`config.mk`:
```
export PLATFORM = ihp-sg13g2
export DESIGN_NAME = uart_tx_frame_flat
export DESIGN_NICKNAME = d
export VERILOG_FILES = /design/src/rtl/uart_pkg.sv /design/src/rtl/uart_tx_frame_if.sv /design/src/rtl/uart_baud_tick.sv /design/src/rtl/uart_tx_frame.sv /design/src/flat_wrapper.sv
export SDC_FILE = /design/constraint.sdc
export NUM_CORES = 1
export LEC_CHECK = 0
export BUFFER_PORTS_ARGS = -buffer_cell sg13g2_buf_4
export CAP_MARGIN = 20
export CORE_AREA = 30 30 93 96
export CTS_BUF_LIST = sg13g2_buf_16
export DETAILED_ROUTE_END_ITERATION = 12
export DIE_AREA = 0 0 123 126
export GPL_ROUTABILITY_DRIVEN = 0
export MAX_ROUTING_LAYER = Metal4
export PLACE_DENSITY_LB_ADDON = 0.05
export SYNTH_ARGS = -nofsm -noshare
export SYNTH_HDL_FRONTEND = slang
export SYNTH_SLANG_ARGS = --single-unit
```
`constraint.sdc`:
```
create_clock -name clk_uart -period 3.82 [get_ports clk_uart]
set_clock_uncertainty 0.05 [all_clocks]
set_input_delay 0.191 -clock clk_uart [delete_from_list [all_inputs] [get_ports clk_uart]]
set_output_delay 0.191 -clock clk_uart [all_outputs]
set_load 0.05 [all_outputs]
```
`src/rtl/uart_pkg.sv`:
```
// Shared UART definitions: FSM states, data width, default divider and parity helper.
// Used by both the transmitter and the receiver check.
package uart_pkg;

  localparam int unsigned UART_DATA_W = 8;
  localparam int unsigned DIV_NUM_DEF = 16;

  typedef enum logic [2:0] {
    IDLE,
    START,
    DATA,
    PARITY,
    STOP
  } uart_state_e;

  // Byte being serialised plus its parity bit, latched together at pop time.
  typedef struct packed {
    logic                   parity;
    logic [UART_DATA_W-1:0] data;
  } uart_frame_t;

  function automatic logic uart_parity(input logic [UART_DATA_W-1:0] d);
    return ^d;
  endfunction

endpackage

```
`src/rtl/uart_tx_frame_if.sv`:
```
// Read-side handshake between the TX byte FIFO (master) and the transmitter (slave).
interface uart_tx_frame_if;
  import uart_pkg::*;

  logic                   fifo_empty;
  logic [UART_DATA_W-1:0] txd_from_fifo;
  logic                   r_en;

  modport master (output fifo_empty, output txd_from_fifo, input r_en);
  modport slave  (input fifo_empty, input txd_from_fifo, output r_en);

endinterface

```
`src/rtl/uart_baud_tick.sv`:
```
// Bit-period counter: counts 0..DIV_NUM-1 while not cleared, flags the last cycle of each bit.
module uart_baud_tick #(
  parameter  int unsigned DIV_NUM = 16,
  localparam int unsigned CNT_W   = (DIV_NUM > 1) ? $clog2(DIV_NUM) : 1
) (
  input  logic             clk,
  input  logic             rst,
  input  logic             i_clr,
  output logic [CNT_W-1:0] o_cnt,
  output logic             o_bit_end_c
);

  assign o_bit_end_c = (o_cnt == CNT_W'(DIV_NUM - 1));

  always_ff @(posedge clk) begin
    if (rst || i_clr || o_bit_end_c) begin
      o_cnt <= '0;
    end else begin
      o_cnt <= o_cnt + CNT_W'(1);
    end
  end

endmodule

```
`src/rtl/uart_tx_frame.sv`:
```
// UART transmitter: pops one byte from a FWFT FIFO and sends start, 8 data bits LSB first,
// parity and STOP_BITS stop bits, each held for DIV_NUM clk_uart cycles.
module uart_tx_frame
  import uart_pkg::*;
#(
  parameter int unsigned DIV_NUM   = DIV_NUM_DEF,
  parameter int unsigned STOP_BITS = 2
) (
  input  logic            clk_uart,
  input  logic            rst,
  uart_tx_frame_if.slave  fifo_if,
  output logic            txd,
  output logic            tx_busy,
  output logic            tx_done
);

  localparam int unsigned CNT_W = (DIV_NUM > 1) ? $clog2(DIV_NUM) : 1;

  uart_state_e      r_state, w_state_nxt;
  uart_frame_t      r_frame, w_frame_nxt;
  logic [2:0]       r_bit_cnt, w_bit_cnt_nxt;
  logic             r_txd, w_txd_nxt;
  logic             r_tx_busy;
  logic             r_tx_done, w_tx_done_nxt;
  logic             w_r_en;
  logic [CNT_W-1:0] w_baud_cnt;
  logic             w_bit_end;
  logic             w_last_stop;

  uart_baud_tick #(.DIV_NUM(DIV_NUM)) u_baud (
    .clk         (clk_uart),
    .rst         (rst),
    .i_clr       (r_state == IDLE),
    .o_cnt       (w_baud_cnt),
    .o_bit_end_c (w_bit_end)
  );

  assign w_last_stop   = (r_bit_cnt == 3'(STOP_BITS - 1));
  assign fifo_if.r_en  = w_r_en && !rst;
  assign txd           = r_txd;
  assign tx_busy       = r_tx_busy;
  assign tx_done       = r_tx_done;

  // Next-state, shift register and registered-output precompute.
  always_comb begin
    w_state_nxt   = r_state;
    w_frame_nxt   = r_frame;
    w_bit_cnt_nxt = r_bit_cnt;
    w_r_en        = 1'b0;
    w_txd_nxt     = 1'b1;
    w_tx_done_nxt = 1'b0;

    case (r_state)
      IDLE: begin
        if (!fifo_if.fifo_empty) begin
          w_r_en             = 1'b1;
          w_frame_nxt.data   = fifo_if.txd_from_fifo;
          w_frame_nxt.parity = uart_parity(fifo_if.txd_from_fifo);
          w_state_nxt        = START;
        end
      end
      START: begin
        if (w_bit_end) begin
          w_state_nxt   = DATA;
          w_bit_cnt_nxt = 3'd0;
        end
      end
      DATA: begin
        if (w_bit_end) begin
          w_frame_nxt.data = {1'b1, r_frame.data[UART_DATA_W-1:1]};
          w_bit_cnt_nxt    = r_bit_cnt + 3'd1;
          if (r_bit_cnt == 3'd7) begin
            w_state_nxt = PARITY;
          end
        end
      end
      PARITY: begin
        if (w_bit_end) begin
          w_state_nxt   = STOP;
          w_bit_cnt_nxt = 3'd0;
        end
      end
      STOP: begin
        if (w_bit_end) begin
          if (w_last_stop) begin
            w_state_nxt = IDLE;
          end else begin
            w_bit_cnt_nxt = r_bit_cnt + 3'd1;
          end
        end
      end
      default: w_state_nxt = IDLE;
    endcase

    // txd is registered, so it follows the state being entered.
    case (w_state_nxt)
      START:   w_txd_nxt = 1'b0;
      DATA:    w_txd_nxt = w_frame_nxt.data[0];
      PARITY:  w_txd_nxt = r_frame.parity;
      default: w_txd_nxt = 1'b1;
    endcase

    // Registered one cycle early so the pulse lands on the final stop-bit cycle.
    w_tx_done_nxt = (r_state == STOP) && w_last_stop &&
                    (w_baud_cnt == CNT_W'(DIV_NUM - 2));
  end

  always_ff @(posedge clk_uart) begin
    if (rst) begin
      r_state   <= IDLE;
      r_frame   <= '1;
      r_bit_cnt <= 3'd0;
      r_txd     <= 1'b1;
      r_tx_busy <= 1'b0;
      r_tx_done <= 1'b0;
    end else begin
      r_state   <= w_state_nxt;
      r_frame   <= w_frame_nxt;
      r_bit_cnt <= w_bit_cnt_nxt;
      r_txd     <= w_txd_nxt;
      r_tx_busy <= (w_state_nxt != IDLE);
      r_tx_done <= w_tx_done_nxt;
    end
  end

endmodule

```
`src/flat_wrapper.sv`:
```
// flat-port wrapper written by rule: the top's interface ports become plain ports
module uart_tx_frame_flat import uart_pkg::*;
#(
  parameter int unsigned DIV_NUM   = DIV_NUM_DEF,
  parameter int unsigned STOP_BITS = 2
)
  (clk_uart, rst, txd, tx_busy, tx_done, fifo_if_fifo_empty, fifo_if_txd_from_fifo, fifo_if_r_en);
  uart_tx_frame_if fifo_if_i ();
  input  logic clk_uart;
  input  logic rst;
  output logic txd;
  output logic tx_busy;
  output logic tx_done;
  input wire logic [$bits(fifo_if_i.fifo_empty)-1:0] fifo_if_fifo_empty;
  input wire logic [$bits(fifo_if_i.txd_from_fifo)-1:0] fifo_if_txd_from_fifo;
  output wire logic [$bits(fifo_if_i.r_en)-1:0] fifo_if_r_en;
  assign fifo_if_i.fifo_empty = fifo_if_fifo_empty;
  assign fifo_if_i.txd_from_fifo = fifo_if_txd_from_fifo;
  assign fifo_if_r_en = fifo_if_i.r_en;
  uart_tx_frame #(.DIV_NUM(DIV_NUM), .STOP_BITS(STOP_BITS)) u_core (.clk_uart(clk_uart), .rst(rst), .fifo_if(fifo_if_i), .txd(txd), .tx_busy(tx_busy), .tx_done(tx_done));
endmodule
```
======== Yosys cells after proc, flatten, opt, wreduce, memory -nomap -nowiden ========
Cells that the tools add are included.
operators by class
  add/sub/neg operators ................... 2
  multipliers ............................. 0
  divide/modulo/power cells ............... 0
  order comparisons ....................... 0
  eq/ne operators ......................... 16
  shift-type cells ........................ 0
  multiplexer cells ....................... 19
  bitwise gates (word level) .............. 1
  reduce and logical (&&, ||, !) cells .... 15
operators with widths
  operator             count
  $mux 3               11
  $mux 8               2
  $pmux 8 s2           1
  $pmux 3 s5           1
  $eq 3x2->1 const B   4
  $eq 3x1->1 const B   3
  $pmux 3 s3           1
  $eq 4x4->1 const B   2
  $ne 2x2->1 const B   4
  $reduce_xor 8->1     1
  $eq 3x3->1 const B   2
  $reduce_bool 3->1    2
  $reduce_and 5->1     1
  $add 4x1->4 const B  1
  $add 3x1->3 const B  1
  $logic_and 1x1->1    3
  $logic_not 3->1      1
  $pmux 1 s3           1
  $reduce_and 3->1     1
  $logic_or 1x1->1     2
  $mux 1               2
  $ne 2x1->1 const B   1
  $reduce_and 2->1     1
  $reduce_bool 2->1    1
  other kinds (3)      3
storage, ports and cells
  flip-flop bits (word level) ............. 22
  latch bits .............................. 0
  bits in writable memories ............... 0
  bits in read-only memories .............. 0
  bits of input ports ..................... 11
  word-level logic and storage cells ...... 62
  memories kept ........................... 0

======== Depth between registers and ports, before layout ========
Gate-level depths: netlist of the first run.
  word-level depth ........................ 6
  gate-level depth with buffers ........... 6

======== Hierarchy ========
Synthesis of the first run repeated with hierarchy kept, for this count alone.
second synthesis, totals
  cell total of the unflattened synthesis .. 122
  area total of the unflattened synthesis .. 2104.7 um2
by module, submodules not included
  module          instances  cells an instance  area each (um2)
  uart_tx_frame   1          106                1785.4
  uart_baud_tick  1          16                 319.3

======== Worst setup path before layout of the first run ========
Ideal clock, no wire load.
  path kind ............................... register to register
  start ................................... reg u_core.r_state[2]
  end ..................................... reg u_core.r_frame[8] (netlist bit)
  setup time .............................. 0.144 ns
  arrival time ............................ 1.252 ns
  data required time ...................... 3.626 ns
  slack ................................... 2.374 ns
  cell stages (with the launch flop) ...... 6
  buffers on the path ..................... 2
  cell sequence ........................... dfrbpq_1 > buf_2 > nor4_1 > buf_1 > nor2b_1 > a21oi_1
between the ends
  word-level cells in the longest chain between the ends .. 2
RTL lines
  item                               RTL line              text
  start: declaration                 uart_tx_frame.sv:19   uart_state_e r_state, w_state_nxt;
  start signal: assignment           uart_tx_frame.sv:117  r_state <= w_state_nxt;
  $logic_not 3->1                    uart_tx_frame.sv:53   case (r_state)
  $reduce_and 2->1 (no source line)  --
  end signal: assignment             uart_tx_frame.sv:118  r_frame <= w_frame_nxt;
  end: declaration                   uart_tx_frame.sv:20   uart_frame_t r_frame, w_frame_nxt;
Every way passes these cells.
A chain may end at the register's enable or synchronous reset.

======== Final worst setup path of the first run ========
  start ................................... reg u_core.u_baud.o_cnt[0]
  end ..................................... reg u_core.r_frame[3] (netlist bit)
between the ends
  word-level cells in the longest chain between the ends .. 3
RTL lines
  item                               RTL line              text
  start: declaration                 uart_baud_tick.sv:9   output logic [CNT_W-1:0] o_cnt,
  start signal: assignment           uart_baud_tick.sv:19  o_cnt <= o_cnt + CNT_W'(1);
  $eq 4x4->1                         uart_baud_tick.sv:13  assign o_bit_end_c = (o_cnt == CNT_W'(DIV_NUM - 1));
  $ne 2x2->1 (no source line)        --
  $reduce_and 3->1 (no source line)  --
Every way passes these cells.

==> results of run 1 <==
## metrics by stage
stage                     worst slack, ps   util  std cells
after floorplan                      2370      -        139
after global placement               2290  0.604        153
after detailed placement             2320  0.604        153
after CTS                            2310  0.663        160
after global routing                 2180  0.663        160
final                                2320  0.663        160
## power by group through the flow
stage	logic [mW]	registers [mW]	clock network [mW]
finish	0.0421	0.321	0.264
floorplan	0.0252	0.325	0
global placement	0.0418	0.323	0
global route	0.0468	0.322	0.278
CTS	0.0422	0.321	0.268
detailed placement	0.0420	0.323	0
## cells in the mapped netlist (all sizes together)
cell type / count / area share
nand3: 3 / 0.013
nor4: 3 / 0.021
a21o: 1 / 0.0061
or3: 2 / 0.012
nand4: 3 / 0.016
a21oi: 6 / 0.026
inv: 2 / 0.0052
nor3: 5 / 0.022
nor2: 5 / 0.017
xnor2: 10 / 0.070
nor2b: 5 / 0.022
buf: 5 / 0.026
mux2: 2 / 0.017
a221oi: 7 / 0.049
nand2b: 3 / 0.013
and4: 2 / 0.014
nand2: 16 / 0.056
tiehi: 1 / 0.0035
o21ai: 7 / 0.030
a22oi: 1 / 0.0052
and2: 4 / 0.017
dfrbpq: 22 / 0.52
or4: 3 / 0.021
## sequential cells by signal (all words and copies together), names as in the netlist
register             cells
u_core.r_state           3
u_core.r_bit_cnt         3
u_core.u_baud.o_cnt      4
u_core.txd               1
u_core.tx_done           1
u_core.r_frame           9
u_core.tx_busy           1
## layer usage
metal	up-vias	GRT usage	wire, um
Metal1	502	-	-
Metal2	376	0.0917	2060
Metal3	13	0.0443	1270
Metal4	0	0	64
Metal5	-	-	0
## placed cells by master (no fill, tap or decap), types with 3 or more instances in the layout
| cell type | n |
|---|---|
| nor2b_1 | 5 |
| and2_1 | 4 |
| dfrbpq_1 | 22 |
| buf_16 | 5 |
| nor3_1 | 5 |
| nand2_1 | 16 |
| a221oi_1 | 7 |
| or4_1 | 3 |
| nand3_1 | 3 |
| nand2b_1 | 3 |
| a21oi_1 | 6 |
| tiehi | 22 |
| buf_1 | 5 |
| o21ai_1 | 7 |
| nand4_1 | 3 |
| xnor2_1 | 10 |
| inv_1 | 4 |
| buf_4 | 14 |
| nor2_1 | 5 |
## cell type report
cell class	count	share of cell area
tie	22	0.0601
sequential	22	0.405
inverter	2	0.00410
clock buffer	5	0.0853
clock inverter	2	0.00410
multi-input combinational	88	0.351
timing repair buffer	19	0.0901
## kinds of logic (layout without fill, tap and decap cells)
group           Yosys count  count (layout)
flops                    22              22
simple gates             54              54
compound gates           22              22
other cells               1              22
buf+inv                   7              28
xor+xnor                 10              10
mux                       2               2
## worst paths after layout
check / start / endpoint / slack [ps] / cells past startpoint
hold / removal: rst / u_core.r_state[2]$_SDFF_PP0_ / 170 / 2
setup / recovery: u_core.u_baud.o_cnt[0]$_SDFF_PP0_ / u_core.r_frame[3]$_SDFFE_PP1P_ / 2320 / 6
setup reg to reg: u_core.u_baud.o_cnt[0]$_SDFF_PP0_ / u_core.r_frame[3]$_SDFFE_PP1P_ / 2320 / 6
hold reg to reg: u_core.r_frame[1]$_SDFFE_PP1P_ / u_core.r_frame[1]$_SDFFE_PP1P_ / 240 / 2
==> run_results.csv, run 1 <==
group,metric,value,unit
global_routing,grt_overflow_total,0,
sta,min_period,1500,ps
placed_design,dpl.hpwl,2670,um
clock_tree,ctsResizeCount,0,
global_routing,grt_pass1_vias,929,
clock_tree,cts-root-buf,"buf_16",
drt,antenna_left,0,
sta,setup_violations,0,
floorplan,rows,17,
cells_and_area,finalNetCount,171,
floorplan,core,4010,um2
setup_path,path_common_cell,"nand2_1",
sta,drv_fanout,0,
drt,vias,891,
clock_tree,htreeDepth,2,
drt,drt_iter0_markers,48,
cells_and_area,seq_area,1080,um2
clock_tree,clk_pin_slew_worst_paths,20,ps
cells_and_area,syn_to_final_growth,27.6,%
sta,hold_ws,174,ps
setup_path,path_max_fanout,8,
setup_path,setup.worst_path.class,"register to register",
job,cap_violations,0,
power_and_ir_drop,p_seq_frac,0.512,
sta,hold_viol_final,0,
sta,rsz0062_at_grt,"no",
power_and_ir_drop,combPwrFrac,0.067,
yosys,synth_compound_area_frac,0.117,
cells_and_area,antenna_cells,0,
setup_path,path_buf_inv,1,
placed_design,placed_area,2420,um2
sta,tightest_slew,495,ps
power_and_ir_drop,power_density,236,nW/um2
yosys,synth_comb_area_leader,"simple AND/OR/NAND/NOR gates",
yosys,yosysWarnings,1,
yosys,ys_types,26,
power_and_ir_drop,ir_worst_vdd,1160,uV
power_and_ir_drop,p_switching,0.0996,mW
setup_path,crit_family,"simple AND/OR/NAND/NOR gates",
setup_path,critPathMaxStageDelay,370,ps
yosys,syn_area,2080,um2
global_routing,grt_util_all_layers,0.0453,
clock_tree,cts_sinks,22,
clock_tree,cts_setup_buffers,0,
yosys,synth-xor-area-share,0.0697,
drt,drc_errors,0,
yosys,ys_seq_area_frac,0.517,
power_and_ir_drop,switching_share,0.159,
sta,maxSlewHeadroom,0.802,
global_routing,grt_max_degree,9,
setup_path,endpoint_kind,"register",
floorplan,die_w,123,um
sta,fin_tns_setup,0,ps
drt,dr.pass1.iters,4,
setup_path,cp_cell_sequence,"nand4_1 -> nor4_2 -> buf_1 -> nor2_1 -> nand2_1 -> nand2_1",
setup_path,crit_arrival,1460,ps
setup_path,worstSetupStartpointType,"register",
power_and_ir_drop,clockPowerShare,0.421,
sta,fmax,666,MHz
sta,timing.final.crit_share,0.393,
floorplan,num_tap_cells,0,
drt,totalWireLength,3400,um
sta,report.final.slew_viol_count,0,
global_routing,grt_first_pass_wirelength,5530,um
global_routing,antenna_found_initial,0,
yosys,ys_ff_latch,22,
cells_and_area,layout.cell_area.non_filler,2660,um2
floorplan,start_util,0.519,
clock_tree,cts_made_buffers,5,
clock_tree,clock_path_buffers,2,
drt,via_per_inst,5.57,
clock_tree,tritoncts,"built",
yosys,syn_inst,118,
power_and_ir_drop,leakagePower,101,nW
floorplan,ios,15,
setup_path,required,3770,ps
cells_and_area,multi_input_area,933,um2
drt,avgRoutedWirePerCell,21.2,um
floorplan,dieArea,15500,um2
setup_path,worst_path_max_delay_cell,"nand4_1",
power_and_ir_drop,power,0.628,mW
yosys,synth-simple-area-share,0.244,
placed_design,io_buffers,14,
power_and_ir_drop,p_int,0.528,mW
clock_tree,clk_latency,130,ps
clock_tree,cts-hold-fix-buffers,0,
min_path,holdCritPathClass,"primary input to register",
floorplan,die_h,126,um
yosys,syn_area_per_cell,17.7,um2
cells_and_area,filler_cell_count,194,
yosys,synthMuxAreaShare,0.0174,
cells_and_area,drive_above_1_share,0.125,
outcome,outcome,"finished clean",
Power figures use the tool's default switching activity.
==> run 2, diff against run 1 <==
--- a/config.mk
+++ b/config.mk
@@ -7,10 +7,10 @@
 export LEC_CHECK = 0
 export BUFFER_PORTS_ARGS = -buffer_cell sg13g2_buf_4
 export CAP_MARGIN = 20
-export CORE_AREA = 30 30 93 96
+export CORE_MARGIN = 30
+export CORE_UTILIZATION = 51
 export CTS_BUF_LIST = sg13g2_buf_16
 export DETAILED_ROUTE_END_ITERATION = 12
-export DIE_AREA = 0 0 123 126
 export GPL_ROUTABILITY_DRIVEN = 0
 export MAX_ROUTING_LAYER = Metal4
 export PLACE_DENSITY_LB_ADDON = 0.05
==> constraint.sdc (replaced) <==
create_clock -name clk_uart -period 1.2 [get_ports clk_uart]
set_clock_uncertainty 0.05 [all_clocks]
set_input_delay 0.06 -clock clk_uart [delete_from_list [all_inputs] [get_ports clk_uart]]
set_output_delay 0.06 -clock clk_uart [all_outputs]
set_load 0.05 [all_outputs]
==> run 2 against run 1 <==
Net effect:
- critical path type unchanged
- clock-buffer cell count unchanged
- wire length increased by 4.9%
- fmax increased by 31%
- sequential power increased to 3.2 times the previous value
- global-route usage about the same
==> run_results.csv, run 2 (same netlist as run 1, synthesis figures left out) <==
group,metric,value,unit
outcome,outcome,"finished clean",
global_routing,grt_pass1_vias,943,
floorplan,ios,15,
setup_path,crit_arrival,1110,ps
floorplan,num_tap_cells,0,
setup_path,endpoint_kind,"register",
setup_path,worst_path_max_delay_cell,"and4_2",
sta,fmax,874,MHz
sta,drv_fanout,0,
cells_and_area,filler_cell_count,172,
setup_path,critPathMaxStageDelay,230,ps
clock_tree,cts_sinks,22,
floorplan,core,3830,um2
placed_design,dpl.hpwl,2800,um
cells_and_area,drive_above_1_share,0.193,
sta,hold_ws,47.4,ps
drt,antenna_left,0,
cells_and_area,finalNetCount,181,
clock_tree,clk_latency,130,ps
clock_tree,tritoncts,"built",
sta,hold_viol_final,0,
setup_path,path_max_fanout,5,
setup_path,path_buf_inv,1,
global_routing,grt_max_degree,9,
setup_path,cp_cell_sequence,"buf_1 -> and4_2 -> a21o_1 -> a21oi_2 -> nor2b_2 -> or3_1",
cells_and_area,regMostFlops,"u_core.r_frame",
sta,report.final.slew_viol_count,0,
floorplan,dieArea,15400,um2
power_and_ir_drop,leakagePower,86.0,nW
cells_and_area,syn_to_final_growth,33.4,%
setup_path,required,1160,ps
floorplan,die_h,124,um
drt,dr.pass1.iters,4,
setup_path,setup.worst_path.class,"register to register",
drt,totalWireLength,3570,um
floorplan,start_util,0.544,
cells_and_area,antenna_cells,0,
power_and_ir_drop,power_density,724,nW/um2
min_path,holdCritPathClass,"primary input to register",
sta,timing.final.crit_share,0.953,
cells_and_area,final_common_cell,"tiehi",
global_routing,antenna_found_initial,0,
sta,min_period,1140,ps
drt,avgRoutedWirePerCell,20.8,um
sta,tightest_slew,236,ps
drt,drt_iter0_markers,31,
global_routing,grt_util_all_layers,0.0454,
clock_tree,clk_pin_slew_worst_paths,20,ps
drt,via_per_inst,5.58,
clock_tree,cts-hold-fix-buffers,0,
sta,rsz0062_at_grt,"no",
drt,vias,954,
power_and_ir_drop,power,2.01,mW
job,cap_violations,0,
sta,setup_violations,0,
clock_tree,htreeDepth,2,
cells_and_area,layout_common_cells,"tiehi (22), dfrbpq_1 (19), nand2_1 (16)",
setup_path,crit_family,"simple AND/OR/NAND/NOR gates",
global_routing,grt_first_pass_wirelength,5590,um
setup_path,worstSetupStartpointType,"register",
clock_tree,cts-root-buf,"buf_16",
floorplan,die_w,124,um
power_and_ir_drop,ir_worst_vdd,5680,uV
drt,drc_errors,0,
cells_and_area,top_regs,"u_core.r_frame: 9 flops, u_core.u_baud.o_cnt: 4 flops",
clock_tree,clock_path_buffers,2,
floorplan,rows,16,
sta,maxSlewHeadroom,0.906,
cells_and_area,largest_reg_flops,9,
clock_tree,cts_made_buffers,5,
placed_design,io_buffers,14,
global_routing,grt_overflow_total,0,
[run 2: per-layer routing]
layer / share of wire / wire [um] / up-vias / global-route usage
Metal1: - / - / 528 / -
Metal5: 0 / 0 / - / -
Metal2: 0.57 / 2050 / 413 / 0.0859
Metal4: 0.0084 / 30 / 0 / 0
Metal3: 0.42 / 1490 / 13 / 0.0493
[run 2: final timing paths]
kind / startpoint / to / slack [ps] / cells after the start
max: u_core.u_baud.o_cnt[1]$_SDFF_PP0_ / u_core.tx_busy$_SDFF_PP0_ / 60 / 6
min: rst / u_core.u_baud.o_cnt[1]$_SDFF_PP0_ / 50 / 2
min reg2reg: u_core.r_frame[1]$_SDFFE_PP1P_ / u_core.r_frame[1]$_SDFFE_PP1P_ / 230 / 2
max reg2reg: u_core.u_baud.o_cnt[1]$_SDFF_PP0_ / u_core.tx_busy$_SDFF_PP0_ / 60 / 6
[run 2: through the flow]
stage / area [um2] / TNS (ps) / util / setup slack [ps] / cells
after global routing: 2780 / 0 / 0.725 / 1.26 / 171
final: 2780 / 0 / 0.725 / 56.0 / 171
after global placement: 2500 / 0 / 0.652 / 11.7 / 162
after floorplan: 2250 / -90.2 / - / -58.4 / 139
after detailed placement: 2500 / -15.0 / 0.652 / -15.0 / 162
after CTS: 2750 / 0 / 0.718 / 21.3 / 170
[run 2: power breakdown]
group	switching (mW)	internal (mW)	total, mW
sequential	0.0124	1.01	1.02
clock	0.229	0.614	0.842
combinational	0.0798	0.0663	0.146
total	0.321	1.69	2.01
[run 2: cell type report]
class                      count  area [um2]  share of cell area
timing repair buffer          29         319               0.115
inverter                       2        10.9             0.00392
tie                           22         160              0.0575
clock inverter                 3        16.3             0.00588
sequential                    22        1080               0.390
multi-input combinational     88         962               0.346
clock buffer                   5         227              0.0816
[run 2: what timing repair did]
| action | in CTS | in global routing |
|---|---|---|
| setup buffers | 0 | 1 |
| setup endpoints to repair | 1 | 9 |
| pin swaps | 0 | 4 |
| endpoints found under the hold margin | 0 | 0 |
| gates resized for setup | 2 | 4 |
